## src/rtl/mmio_port_ctrl.sv

```systemverilog
// mmio_port_ctrl: memory-mapped I/O port controller on the CPU data bus.
// NUM_IN input channels are synchronised and edge-captured into holding
// registers with ready/overrun flags. NUM_OUT output channels drive a
// valid/ack handshake with a drop flag. All flags are polled through one
// STATUS word at offset 0x00 of a 256-byte window.
module mmio_port_ctrl #(
  parameter int                DATA_W      = 32,
  parameter int                NUM_IN      = 2,
  parameter int                NUM_OUT     = 2,
  parameter int                IN_W        = 30,
  parameter int                OUT_W       = 30,
  parameter logic [DATA_W-1:0] BASE_ADDR   = 32'hFFFF_F000,
  parameter int                SYNC_STAGES = 2
) (
  input  logic                     clk,
  input  logic                     rst,
  input  logic [DATA_W-1:0]        addr,
  input  logic [DATA_W-1:0]        wdata,
  input  logic                     lw_en,
  input  logic                     sw_en,
  output logic                     hit,
  output logic [DATA_W-1:0]        rdata,
  input  logic [NUM_IN-1:0]        in_valid,
  input  logic [NUM_IN*IN_W-1:0]   in_data,
  output logic [NUM_OUT-1:0]       out_valid,
  output logic [NUM_OUT*OUT_W-1:0] out_data,
  input  logic [NUM_OUT-1:0]       out_ack
);

  // Word indices inside the window: IN_DATA[i] at 0x10+4i, OUT_DATA[j] at 0x40+4j.
  localparam int IN_WORD  = 4;
  localparam int OUT_WORD = 16;

  logic [5:0]                        word;
  logic [DATA_W-1:0]                 status;
  logic [DATA_W-1:0]                 load_val;
  logic                              unused_bits;

  logic [NUM_IN-1:0][SYNC_STAGES-1:0] sync_q;
  logic [SYNC_STAGES-1:0]            flush_q;
  logic [NUM_IN-1:0]                 prev_q;
  logic [NUM_IN-1:0]                 armed_q;
  logic [NUM_IN-1:0][IN_W-1:0]       hold_q;
  logic [NUM_IN-1:0]                 in_ready;
  logic [NUM_IN-1:0]                 in_ovr;
  logic [NUM_OUT-1:0]                out_drop;

  logic [NUM_IN-1:0]                 capture;
  logic [NUM_IN-1:0]                 rd_in;
  logic [NUM_IN-1:0]                 clr_ovr;
  logic [NUM_OUT-1:0]                wr_out;
  logic [NUM_OUT-1:0]                clr_drop;

  // Address decode: window match on the upper bits, word offset relative to the base.
  assign hit         = (addr[DATA_W-1:8] == BASE_ADDR[DATA_W-1:8]);
  assign word        = addr[7:2] - BASE_ADDR[7:2];
  assign unused_bits = ^{addr[1:0], wdata};

  // Per-channel strobes derived from the bus access and the synchronised inputs.
  always_comb begin
    capture  = '0;
    rd_in    = '0;
    clr_ovr  = '0;
    wr_out   = '0;
    clr_drop = '0;
    for (int i = 0; i < NUM_IN; i++) begin
      capture[i] = sync_q[i][SYNC_STAGES-1] & ~prev_q[i] & armed_q[i];
      rd_in[i]   = lw_en & hit & (word == 6'(IN_WORD + i));
      clr_ovr[i] = sw_en & hit & (word == 6'd0) & wdata[8+i];
    end
    for (int j = 0; j < NUM_OUT; j++) begin
      wr_out[j]   = sw_en & hit & (word == 6'(OUT_WORD + j));
      clr_drop[j] = sw_en & hit & (word == 6'd0) & wdata[24+j];
    end
  end

  // Load data selection from pre-edge state, so a simultaneous store is not visible.
  always_comb begin
    status   = '0;
    load_val = '0;
    status[NUM_IN-1:0]    = in_ready;
    status[8 +: NUM_IN]   = in_ovr;
    status[16 +: NUM_OUT] = out_valid;
    status[24 +: NUM_OUT] = out_drop;
    if (word == 6'd0) begin
      load_val = status;
    end
    for (int i = 0; i < NUM_IN; i++) begin
      if (word == 6'(IN_WORD + i)) begin
        load_val = DATA_W'(hold_q[i]);
      end
    end
    for (int j = 0; j < NUM_OUT; j++) begin
      if (word == 6'(OUT_WORD + j)) begin
        load_val = DATA_W'(out_data[j*OUT_W +: OUT_W]);
      end
    end
  end

  // Registered load data; only loads that hit the window update it.
  always_ff @(posedge clk or negedge rst) begin
    if (!rst) begin
      rdata <= '0;
    end else if (lw_en && hit) begin
      rdata <= load_val;
    end
  end

  // Input channels: synchroniser, edge capture, ready/overrun bookkeeping.
  // flush_q marks when the synchroniser holds genuinely sampled values after
  // reset; a channel is armed only after seeing a real low, so a line held
  // high across reset release never produces a capture until it drops.
  always_ff @(posedge clk or negedge rst) begin
    if (!rst) begin
      sync_q   <= '0;
      flush_q  <= '0;
      prev_q   <= '0;
      armed_q  <= '0;
      hold_q   <= '0;
      in_ready <= '0;
      in_ovr   <= '0;
    end else begin
      flush_q <= {flush_q[SYNC_STAGES-2:0], 1'b1};
      for (int i = 0; i < NUM_IN; i++) begin
        sync_q[i] <= {sync_q[i][SYNC_STAGES-2:0], in_valid[i]};
        prev_q[i] <= sync_q[i][SYNC_STAGES-1];
        if (flush_q[SYNC_STAGES-1] && !sync_q[i][SYNC_STAGES-1]) begin
          armed_q[i] <= 1'b1;
        end
        if (capture[i]) begin
          hold_q[i]   <= in_data[i*IN_W +: IN_W];
          in_ready[i] <= 1'b1;
        end else if (rd_in[i]) begin
          in_ready[i] <= 1'b0;
        end
        if (capture[i] && in_ready[i] && !rd_in[i]) begin
          in_ovr[i] <= 1'b1;
        end else if (clr_ovr[i]) begin
          in_ovr[i] <= 1'b0;
        end
      end
    end
  end

  // Output channels: store-to-valid handshake with ack, drop flag on busy stores.
  always_ff @(posedge clk or negedge rst) begin
    if (!rst) begin
      out_valid <= '0;
      out_data  <= '0;
      out_drop  <= '0;
    end else begin
      for (int j = 0; j < NUM_OUT; j++) begin
        if (wr_out[j] && (!out_valid[j] || out_ack[j])) begin
          out_data[j*OUT_W +: OUT_W] <= wdata[OUT_W-1:0];
          out_valid[j]               <= 1'b1;
        end else if (out_ack[j]) begin
          out_valid[j] <= 1'b0;
        end
        if (wr_out[j] && out_valid[j] && !out_ack[j]) begin
          out_drop[j] <= 1'b1;
        end else if (clr_drop[j]) begin
          out_drop[j] <= 1'b0;
        end
      end
    end
  end

endmodule
```

## config.mk

```make
export PLATFORM = asap7
export DESIGN_NAME = mmio_port_ctrl
export DESIGN_NICKNAME = d
export VERILOG_FILES = /design/src/rtl/mmio_port_ctrl.sv
export SDC_FILE = /design/constraint.sdc
export NUM_CORES = 1
export LEC_CHECK = 0
export ABC_AREA = 1
export BUFFER_PORTS_ARGS = -buffer_cell BUFx2_ASAP7_75t_R
export CORE_MARGIN = 1
export CORE_UTILIZATION = 35
export CORNER = TC
export DETAILED_ROUTE_END_ITERATION = 8
export GPL_TIMING_DRIVEN = 0
export SYNTH_ARGS = -nofsm -noshare
export SYNTH_HDL_FRONTEND = slang
export SYNTH_SLANG_ARGS = --single-unit
```

## constraint.sdc

```tcl
# times in ps, capacitances in fF
create_clock -name clk -period 230 [get_ports clk]
set_input_delay 11.5 -clock clk [delete_from_list [all_inputs] [get_ports clk]]
set_output_delay 11.5 -clock clk [all_outputs]
set_load 5 [all_outputs]
```

* After elaboration in Yosys (flattened, before gate mapping)
Index checks and enable logic that the tools add are counted.
Word-level totals: bits in registers 170, logic and storage cells 94
Cells by class: equal/unequal tests 5, mux-type cells 21, bitwise gates (word level) 17, reductions and logical operators 32
Operators by type and width (number):
- 2-to-1 mux 32 bit | 4
- 2-to-1 mux 26 bit | 1
- == test 24 bit (second input constant) | 1
- 2-to-1 mux 1 bit | 16
- nonzero test 2 bit | 8
- bitwise AND 1 bit | 15
- logical AND 1 bit | 13
- == test 6 x 3 -> 1 bit (second input constant) | 2
- == test 6 x 5 -> 1 bit (second input constant) | 2
- logical NOT 1 bit | 8
- logical NOT 6 bit | 1
- logical OR 1 bit | 2
- NOT 1 bit | 2

* Longest topological paths before layout
Gate-level depths: netlist of run 1.
word-level depth 6, mapped depth 9, depth with buffers taken out 9

* Least setup slack after synthesis of run 1
OpenSTA, ideal clock, no wires.
path type input -> register, start in addr[18], end reg out_data[24], setup time 23.1 ps, arrival time 190.3 ps, slack 16.6 ps, cell stages on the path 8, cell sequence NAND2x1 -> NOR2x1 -> NAND2x2 -> NOR3x2 -> NAND3x2 -> BUFx6f -> OAI21x1 -> NAND2x2
Between the ends: word-level cells in the longest chain between the ends 4
RTL lines:
- start, declared | RTL line 17 | input logic [DATA_W-1:0] addr,
- == test 24 bit | RTL line 55 | assign hit = (addr[DATA_W-1:8] == BASE_ADDR[DATA_W-1:8]);
- net hit | RTL line 21 | output logic hit,
- bitwise AND 1 bit (2 in a row) | RTL line 72 | wr_out[j] = sw_en & hit & (word == 6'(OUT_WORD + j));
- logical AND 1 bit | RTL line 153 | if (wr_out[j] && (!out_valid[j] || out_ack[j])) begin
- end signal, assigned by index | RTL line 154 | out_data[j*OUT_W +: OUT_W] <= wdata[OUT_W-1:0];
- end, declared | RTL line 26 | output logic [NUM_OUT*OUT_W-1:0] out_data,
The timed path passes the listed nets, and every way through them passes these cells. A chain may end at the register's enable or synchronous reset.

* Worst setup path after layout of run 1
start reg out_valid[0], end reg out_data[14]
Between the ends: word-level cells in the longest chain between the ends 3
RTL lines:
- start, declared | RTL line 25 | output logic [NUM_OUT-1:0] out_valid,
- start signal, assigned | RTL line 148 | out_valid <= '0;
- start signal, assigned by index | RTL line 155 | out_valid[j] <= 1'b1;
- start signal, assigned by index | RTL line 157 | out_valid[j] <= 1'b0;
- logical NOT 1 bit | RTL line 153
- logical OR 1 bit | RTL line 153
- logical AND 1 bit | RTL line 153
Every way passes these cells.

==> summary.md, run 1 <==
| Metric | Value |
|---|---|
| Buffers from clock root to sink, at most | `2` |
| Grt ovf | `0` |
| R2R cell count | `5` |
| 1st-iter DRT viols | `182` |
| Yosys reg bits | `168` |
| Clock sinks | `168` |
| Num CTS Buffers | `17` |
| Register share of total power | `39.3%` |
| PortBufs | `219` |
| I/O Pins | `227` |
| M3 usage | `21.2%` |
| Fin crit share | `97.9%` |
| First-pass GRT wire length | `5.91 mm` |
| H-Tree Depth | `4` |
| Crit end category | `flop` |
| Reg clk slew, reported paths | `17 ps` |
| RSZ-0062 raised after global routing | `true` |
| Wire length per cell | `2.24 um` |
| Cell count after synthesis | `858` |
| Mapped Area | `137 sq um` |
| Switching Share | `28.6%` |
| Max Cap Viol | `0` |
| Via count of the routed design | `11496` |
| Status | `finished clean` |
| Part of the power in the clock network | `43.2%` |
| GR Util M2 | `22.9%` |
| Tmin final | `225 ps` |
| Setup violations, final | `0` |
| Maximum vdd drop | `4.24 mV` |
| Vias per Instance | `6.28` |
| CTS tree | `done` |
| Initial core utilization | `35.7%` |
| Final Hold Vio Count | `0` |
| Sequential share of the synthesized area | `46.5%` |
| Setup TNS | `0 ps` |
| Most Crowded Layer GR | `M2` |
| Final RePlAce weighted congestion | `0.556` |
| Die Wd | `21.8 um` |
| Die Y | `21.8 um` |
| Worst path required time | `296 ps` |
| M4 usage | `3.03%` |
| Net Sw Power | `0.516 mW` |
| Remaining DRCs | `0` |
| First drt pass iteration count | `4` |
| Cell variety after synth | `27` |
| Cells after DPL | `1392` |
| Nets | `1809` |
| Setup crit start kind | `flop` |
| Filler instances | `2019` |
| Cell internal pwr | `1.29 mW` |
| PD cells | `8910 mW/mm^2` |
| Die ar. | `474 sq um` |
| Non-Filler Instances | `1832` |
| Crit-path max FO | `10` |
| Slew headroom | `21.6%` |
| Hold_ws | `5.05 ps` |
| Antenna Nets Post-Route | `0` |
| Clock skew | `6.17 ps` |
| Average cell area after synthesis | `0.160 sq um` |
| Combinational Power Share | `17.5%` |
| All-Layer GR Usage | `10.3%` |
| Vias in the first global route | `10371` |
| Hold Crit Class | `input pin to flop` |
| Arr. time, crit path | `291 ps` |
| # diodes | `0` |
| Ys Warns | `1` |
| WHS Path Cells | `6` |
| Final Routed Wirelength | `4.11 mm` |
| Leak | `171 nW` |
| Core area | `383 sq um` |
| Synthesis-to-layout area growth | `47.6%` |
| Detailed placement HPWL | `2.85 mm` |
| Root Buffer | `BUFx4` |
| Max-slew violations | `0` |
| Clock latency on the worst-skew pair | `88 ps` |
| Critical path class | `flop to flop` |
| Largest net degree at the start of global routing | `67` |
| Share of layout cells above drive strength 1 | `48.5%` |
| Fmax | `4440 MHz` |
| Row count | `72` |
| Slew @ Worst Pin | `251 ps` |
## worst max-delay path, cell delays in order, from the launching register on
cell	delay, ps
DFFASRHQNx1	61
NOR2x1	28
INVx1	32
BUFx3	42
NAND3x1	21
NAND2x2	12
## state kept, by name, summed over array words and instances, names as in the netlist
register,cells
armed_q,2
flush_q,2
hold_q,60
in_ovr,2
in_ready,2
out_data,60
out_drop,2
out_valid,2
prev_q,2
rdata,30
sync_q,4
## worst paths after layout
check,startpoint,end,slack [ps]
worst min register to register,sync_q[0],sync_q[1],46
worst max-delay path,out_valid[0],out_data[14],5
worst max register to register,out_valid[0],out_data[14],5
min in group asynchronous,rst,hold_q[19],18
max in group asynchronous,rst,hold_q[9],133
worst min-delay path,wdata[12],out_data[12],5
## kinds of logic (layout without fill, tap and decap cells)
logic type      after synthesis  after routing  share of synthesized area (%)
simple gates                265            265                           24.2
flops                       168            168                           46.5
compound gates              244            244                           20.5
other cells                   2            171                         0.0639
buf+inv                     179            840                           8.65
## per-layer routing
| layer | routed length [um] | share of wire, % |
|---|---|---|
| M7 | 0 | 0 |
| M6 | 0 | 0 |
| M5 | 139 | 3.4 |
| M4 | 370 | 9.0 |
| M3 | 2080 | 51 |
| M2 | 1520 | 37 |
## power by group through the flow
| stage | registers (mW) | logic [mW] | clock network [mW] |
|---|---|---|---|
| floorplan | 0.716 | 0.119 | 0 |
| global placement | 0.724 | 0.195 | 0 |
| detailed placement | 0.721 | 0.202 | 0 |
| CTS | 0.707 | 0.283 | 0.786 |
| global route | 0.709 | 0.331 | 0.813 |
| finish | 0.707 | 0.316 | 0.778 |
## layout by cell type, fill, tap and decap left out, types with 53 or more instances in the layout
cell | netlist | routed
BUFx2 | 36 | 602
TIEHIx1 | 1 | 169
DFFASRHQNx1 | 168 | 168
OAI21x1 | 119 | 119
INVx1 | 113 | 99
NOR2x1 | 85 | 85
NAND2x2 | 65 | 65
AO21x1 | 65 | 65
NAND3x1 | 64 | 64
BUFx3 | 8 | 61
OAI22x1 | 53 | 53
## cell usage after synthesis
cell / number / area share (%)
AND4x1: 4 / 0.30
OAI22x1: 53 / 5.6
NOR3x2: 1 / 0.21
TIEHIx1: 1 / 0.032
NOR3x1: 6 / 0.70
AOI21x1: 6 / 0.51
BUFx4f: 2 / 0.17
AND3x1: 6 / 0.38
NOR2x2: 4 / 0.43
NAND3x2: 3 / 0.64
AOI22x1: 1 / 0.11
BUFx2: 36 / 1.9
DFFASRHQNx1: 168 / 47
NAND3x1: 64 / 7.5
TIELOx1: 1 / 0.032
OAI21x1: 119 / 10
NOR2x1: 85 / 5.4
AO21x1: 65 / 4.2
BUFx12f: 7 / 1.3
NAND2x2: 65 / 6.9
AND2x2: 4 / 0.26
BUFx3: 8 / 0.51
NAND2x1: 23 / 1.5
INVx1: 113 / 3.6
INVx2: 4 / 0.17
BUFx4: 1 / 0.075
BUFx6f: 8 / 0.85
## metrics by stage
stage	total power [mW]	area [sq um]	worst slack, ps	util, %
floorplan	0.835	144	16.6	-
global placement	0.919	164	-102	42.9
detailed placement	0.923	165	-28.7	43.2
CTS	1.78	192	-12.4	50.1
global route	1.85	202	-3.00	52.8
finish	1.80	202	4.89	52.8
## layout make-up
cell class | instances | area, sq um | share of cell area [%]
Tap cell | 144 | 4.20 | 2.08
Buffer | 62 | 7.38 | 3.65
Timing Repair Buffer | 631 | 47.4 | 23.5
Clock inverter | 4 | 0.321 | 0.159
Sequential cell | 168 | 63.7 | 31.5
Tie cell | 171 | 7.48 | 3.70
Multi-Input combinational cell | 509 | 61.3 | 30.3
Inverter | 117 | 5.38 | 2.66
Clock buffer | 26 | 4.99 | 2.47
## timing repair
item | CTS | global route
resized for setup | 13 | 48
setup endpoints to repair | 103 | 153
hold buffers | 286 | 92
hold endpoints to repair | 243 | 48
setup buffers | 2 | 30
(Power assumes the default switching activity.)
==> inputs of run 2 (changes only) <==
--- a/config.mk
+++ b/config.mk
@@ -6,7 +6,7 @@
 export NUM_CORES = 1
 export LEC_CHECK = 0
 export ABC_AREA = 1
-export BUFFER_PORTS_ARGS = -buffer_cell BUFx2_ASAP7_75t_R
+export BUFFER_PORTS_ARGS = -buffer_cell BUFx4_ASAP7_75t_R
 export CORE_MARGIN = 1
 export CORE_UTILIZATION = 35
 export CORNER = TC
==> constraint.sdc (replaced) <==
# times in ps, capacitances in fF
create_clock -name clk -period 280 [get_ports clk]
set_input_delay 14 -clock clk [delete_from_list [all_inputs] [get_ports clk]]
set_output_delay 14 -clock clk [all_outputs]
set_load 5 [all_outputs]
==> run 2 against run 1 <==
Setup slack better by 11 ps. Combinational power fell by 11%. Routed wire length is 3.1% lower. Via count fell by 3.9%. Sequential power down 18%. Non-clock buffer count down 73. Critical path depth grew 2.
==> summary.md, run 2 (synthesis results as in run 1) <==
| Metric | Value |
|---|---|
| Status | `finished clean` |
| First drt pass iteration count | `4 (unchanged)` |
| Num CTS Buffers | `17 (unchanged)` |
| Wire length per cell | `2.27 um (+1.1%)` |
| Arr. time, crit path | `343 ps (+51 ps)` |
| # diodes | `0 (unchanged)` |
| Most frequent cells in the layout | `BUFx2 (377), BUFx4 (220), TIEHIx1 (169), DFFASRHQNx1 (168), OAI21x1 (119)` |
| Crit-path max FO | `10 (unchanged)` |
| Crit path largest cell delay | `61 ps (about the same)` |
| Die Y | `21.8 um (unchanged)` |
| Tmin final | `264 ps (+39.4 ps)` |
| Max Cap Viol | `0 (unchanged)` |
| Total Power | `1.45 mW (-19%)` |
| Fmax | `3780 MHz (-15%)` |
| Antenna Nets Post-Route | `0 (unchanged)` |
| Final Hold Vio Count | `0 (unchanged)` |
| All-Layer GR Usage | `10.3% (about the same)` |
| Setup TNS | `0 ps (unchanged)` |
| Hold Crit Class | `input pin to flop` |
| Slew @ Worst Pin | `197 ps (-53.6 ps)` |
| Largest net degree at the start of global routing | `67 (unchanged)` |
| Final Routed Wirelength | `3.98 mm (-3.1%)` |
| Detailed placement HPWL | `2.85 mm (+0.15%)` |
| Post-CTS Hold Fix Bufs | `286 (unchanged)` |
| Buffers from clock root to sink, at most | `2 (unchanged)` |
| Slew headroom | `38.3% (+17 points)` |
| Setup violations, final | `0 (unchanged)` |
| Clock skew | `5.51 ps (-0.662 ps)` |
| Critical path class | `flop to flop` |
| Root Buffer | `BUFx4` |
| Vias per Instance | `6.29 (+0.23%)` |
| CTS tree | `done` |
| Setup crit start kind | `flop` |
| Setup Fix Bufs, Post-CTS | `0 (-2)` |
| Slowest CP cell | `DFFASRHQNx1` |
| Synthesis-to-layout area growth | `46.8%` |
| Post_cts resized | `0 (-13)` |
| 1st-iter DRT viols | `181 (-0.55%)` |
| H-Tree Depth | `4 (unchanged)` |
| Vias in the first global route | `10552 (+1.7%)` |
| Max-slew violations | `0 (unchanged)` |
| PortBufs | `219 (unchanged)` |
| Die ar. | `474 sq um (unchanged)` |
| Pre-CTS setup slack | `12.3 ps (+41.0 ps)` |
| Crit end category | `flop` |
| Crit path cell chain | `INVx1 > AND3x1 > BUFx2 > BUFx2 > NOR2x1 > AO21x1 > BUFx2` |
| Most common cell after layout, fill and taps aside | `BUFx2` |
| Remaining DRCs | `0 (unchanged)` |
| First-pass GRT wire length | `5.95 mm (+0.57%)` |
| Grt ovf | `0 (unchanged)` |
| Worst setup margin | `15.5 ps (+10.6 ps)` |
| Die Wd | `21.8 um (unchanged)` |
| Via count of the routed design | `11051 (-3.9%)` |
| Clock latency on the worst-skew pair | `87 ps (about the same)` |
| Clock sinks | `168 (unchanged)` |
| Reg clk slew, reported paths | `17 ps (about the same)` |
| Final RePlAce weighted congestion | `0.559 (+0.56%)` |
| Initial core utilization | `35.7% (unchanged)` |
| Leak | `175 nW (+2.5%)` |
| Row count | `72 (unchanged)` |
| Nets | `1736 (-4.0%)` |
| Worst path required time | `358 ps (+62 ps)` |
| Maximum vdd drop | `3.40 mV (-20%)` |
| RSZ-0062 raised after global routing | `false` |
| Regs by FF count | `hold_q (60), out_data (60), rdata (30)` |
| Share of layout cells above drive strength 1 | `45.2% (-3.3 points)` |
| Fin crit share | `94.5% (-3.4 points)` |
| Cell repeated most along the worst path | `BUFx2` |
| PD cells | `7220 mW/mm^2 (-19%)` |
| I/O Pins | `227 (unchanged)` |
| Core area | `383 sq um (unchanged)` |
==> run 2: per-layer routing <==
layer / routed length [um] / vias up / GRT usage, % / share of wire, %
M1: - / 4103 / - / -
M2: 1530 / 6209 / 22.9 / 38
M3: 1990 / 611 / 21.1 / 50
M4: 338 / 128 / 3.19 / 8.5
M5: 124 / 0 / 3.00 / 3.1
M6: 0 / 0 / 0 / 0
M7: 0 / - / 0 / 0
==> run 2: layout make-up <==
cell class	instances	area [sq um]
inverter	117	5.18
buffer	62	6.66
timing repair buffer	558	47.8
clock buffer	26	4.59
sequential	168	63.7
tap	144	4.20
tie	171	7.48
clock inverter	2	0.146
multi-input combinational	509	61.3
fill	2130	182
==> run 2: final timing paths <==
kind	depth (start not counted)	endpoint	slack, ps	start
min in group asynchronous	5	rdata[15]	19	rst
max reg2reg	7	hold_q[11]	16	sync_q[1]
max in group asynchronous	6	out_data[59]	189	rst
max	7	hold_q[11]	16	sync_q[1]
min reg2reg	1	sync_q[1]	46	sync_q[0]
min	5	hold_q[54]	5	in_data[54]
==> run 2: power breakdown <==
part           internal (mW)  total, mW  switching [mW]
sequential             0.546      0.581          0.0351
clock                  0.331      0.590           0.259
combinational          0.162      0.280           0.118
==> run 2: through the flow <==
| step | utilization (%) | instances | cell area, sq um | hold slack (ps) |
|---|---|---|---|---|
| 2_1_floorplan | - | 1027 | 144 | -7.16 |
| 3_3_place_gp | 44.6 | 1390 | 171 | 26.6 |
| 3_5_place_dp | 44.8 | 1392 | 172 | 26.6 |
| 4_1_cts | 51.5 | 1706 | 197 | -41.4 |
| 5_1_grt | 52.5 | 1757 | 201 | 0.0918 |
| 6_report | 52.5 | 1757 | 201 | 4.64 |
==> run 2: critical path, delay by kind of cell, from the launching register on <==
family                 cells  cell delay [ps]
DFF                        1               61
and+or+nand+nor            2               44
buffers and inverters      4              120
AOI/OAI and AO/OA          1               24
==> inputs of run 3 (changes only) <==
==> constraint.sdc (replaced) <==
# times in ps, capacitances in fF
create_clock -name clk -period 260 [get_ports clk]
set_input_delay 13 -clock clk [delete_from_list [all_inputs] [get_ports clk]]
set_output_delay 13 -clock clk [all_outputs]
set_load 5 [all_outputs]
==> run 3 against run 2 <==
Cell count grew 0.74%. Setup slack got worse by 11 ps. Combinational power increased by 2%. Total power increased by 6.7%. Clock-buffer cell count did not move. Largest cell class unchanged. Clock skew rose by 0.067 ps. Global-route usage is essentially flat. Die area unchanged. First-iteration DRC count is 1.7% higher. Non-clock buffer count grew 13.
==> summary.md, run 3 (synthesis results as in run 1) <==
| Metric | Value |
|---|---|
| Filler instances | `2048 (-3.8%)` |
| Clock sinks | `168 (unchanged)` |
| Row count | `72 (unchanged)` |
| Crit end category | `flop` |
| Remaining DRCs | `0 (unchanged)` |
| Worst path required time | `339 ps (-20 ps)` |
| First-pass GRT wire length | `5.97 mm (+0.37%)` |
| Leak | `176 nW (+0.34%)` |
| WHS Path Cells | `5 (unchanged)` |
| Wire length per cell | `2.26 um (-0.39%)` |
| Fmax | `3910 MHz (+3.4%)` |
| RSZ-0062 raised after global routing | `true` |
| Slew @ Worst Pin | `197 ps (-0.181 ps)` |
| Pre-CTS setup slack | `-6.75 ps (-19.0 ps)` |
| Critical path class | `flop to flop` |
| Most common cell after layout, fill and taps aside | `BUFx2` |
| Initial core utilization | `35.7% (unchanged)` |
| Buffers from clock root to sink, at most | `2 (unchanged)` |
| Largest net degree at the start of global routing | `67 (unchanged)` |
| Max Cap Viol | `0 (unchanged)` |
| H-Tree Depth | `4 (unchanged)` |
| Hold Crit Class | `input pin to flop` |
| Sequential cell area | `63.7 sq um (unchanged)` |
| Slew headroom | `38.4% (+0.057 points)` |
| Final Routed Wirelength | `4.00 mm (+0.35%)` |
| Vias per Instance | `6.25 (-0.69%)` |
| Footprint of the multi-input gates | `61.3 sq um (unchanged)` |
| Nets | `1749 (+0.75%)` |
| Status | `finished clean` |
| R2R cell count | `6 (-1)` |
| Final RePlAce weighted congestion | `0.559 (unchanged)` |
| PD cells | `7660 mW/mm^2 (+6.1%)` |
| DR WL M3 | `2.00 mm (+0.60%)` |
| Wl on M2 | `1.55 mm (+1.5%)` |
| Regs by FF count | `hold_q (60), out_data (60), rdata (30)` |
| Vias in the first global route | `10484 (-0.64%)` |
| Num CTS Buffers | `17 (unchanged)` |
| Root Buffer | `BUFx4` |
| Setup violations, final | `0 (unchanged)` |
| Crit-path max FO | `10 (unchanged)` |
| Die Y | `21.8 um (unchanged)` |
| Share of layout cells above drive strength 1 | `45.6% (+0.44 points)` |
| Synthesis-to-layout area growth | `47.6%` |
| I/O Pins | `227 (unchanged)` |
| Final core utilization | `52.7% (+0.27 points)` |
| All-Layer GR Usage | `10.3% (+0.046 points)` |
| Via count of the routed design | `11056 (+0.045%)` |
| Die Wd | `21.8 um (unchanged)` |
| Grt ovf | `0 (unchanged)` |
| Core area | `383 sq um (unchanged)` |
| Clock latency on the worst-skew pair | `87 ps (about the same)` |
| Clock skew | `5.58 ps (+0.0674 ps)` |
| CTS tree | `done` |
| # diodes | `0 (unchanged)` |
| Max-slew violations | `0 (unchanged)` |
| Reg clk slew, reported paths | `16 ps (about the same)` |
| Setup Fix Bufs, Post-CTS | `0 (unchanged)` |
| Die ar. | `474 sq um (unchanged)` |
| Worst setup margin | `4.32 ps (-11.2 ps)` |
| Arr. time, crit path | `334 ps (-8 ps)` |
| 1st-iter DRT viols | `184 (+1.7%)` |
| Tmin final | `256 ps (-8.79 ps)` |
| Antenna Nets Post-Route | `0 (unchanged)` |
| Detailed placement HPWL | `2.85 mm (unchanged)` |
| Maximum vdd drop | `3.71 mV (+9.3%)` |
| Final Hold Vio Count | `0 (unchanged)` |
| M4 Routed Length | `315 um (-6.8%)` |
| First drt pass iteration count | `4 (unchanged)` |
| Most frequent cells in the layout | `BUFx2 (384), BUFx4 (220), TIEHIx1 (169), DFFASRHQNx1 (168), OAI21x1 (119)` |
| PortBufs | `219 (unchanged)` |
| Fin crit share | `98.3% (+3.9 points)` |
| Setup crit start kind | `flop` |
==> run 3: cell types whose count changed in the layout (fill, tap and decap cells not counted) <==
cell	delta
BUFx3	+6
BUFx2	+7
==> run 3: per-layer routing <==
metal  up-vias  GRT usage [%]  share of wire (%)
M4         125           3.16                7.9
M7           -              0                  0
M3         593           21.3                 50
M5           0           2.91                3.2
M2        6207           23.1                 39
M6           0              0                  0
M1        4131              -                  -
==> run 3: layout make-up <==
| class | count | share of cell area, % |
|---|---|---|
| Multi-Input combinational cell | 509 | 30.3 |
| Tap cell | 144 | 2.08 |
| Tie cell | 171 | 3.70 |
| Inverter | 117 | 2.56 |
| Clock inverter | 2 | 0.0721 |
| Buffer | 62 | 3.34 |
| Clock buffer | 26 | 2.27 |
| Timing Repair Buffer | 571 | 24.1 |
| Sequential cell | 168 | 31.5 |
==> run 3: path summary, 6_finish.rpt <==
check	start	slack [ps]	endpoint
worst max register to register	out_valid[1]	4	out_data[37]
min in group asynchronous	rst	19	rdata[15]
max in group asynchronous	rst	182	rdata[28]
worst min register to register	sync_q[0]	46	sync_q[1]
worst max-delay path	out_valid[1]	4	out_data[37]
worst min-delay path	in_data[26]	5	hold_q[26]
==> run 3: report_power, final <==
group          total (mW)  internal [mW]  switching (mW)  leakage, nW
Clock               0.636          0.357           0.280         6.79
Sequential          0.625          0.588          0.0376         27.8
Combinational       0.286          0.163           0.123          141
Total                1.55           1.11           0.440          176
==> run 3: per-stage QoR <==
step                area, sq um  cells  total power, mW  TNS (ps)  hold slack [ps]
global route                202   1770             1.59     -40.9           -0.475
finish                      202   1770             1.55         0             4.57
CTS                         197   1705             1.54         0            -17.2
global placement            171   1390            0.830     -25.5             25.6
floorplan                   144   1027            0.738         0            -8.16
detailed placement          172   1392            0.835     -40.6             25.6
==> run 3: what timing repair did <==
item | 4_1_cts | 5_1_grt
gates resized for setup | 0 | 6
hold buffers | 285 | 65
endpoints found under the setup margin | 0 | 25
hold endpoints to repair | 256 | 52
==> run 3: critical path, cell delays in order, from the launching register on <==
cell,delay (ps)
DFFASRHQNx1,63
NOR2x1,32
INVx1,29
BUFx2,49
NAND3x1,39
NAND2x2,11
BUFx2,19
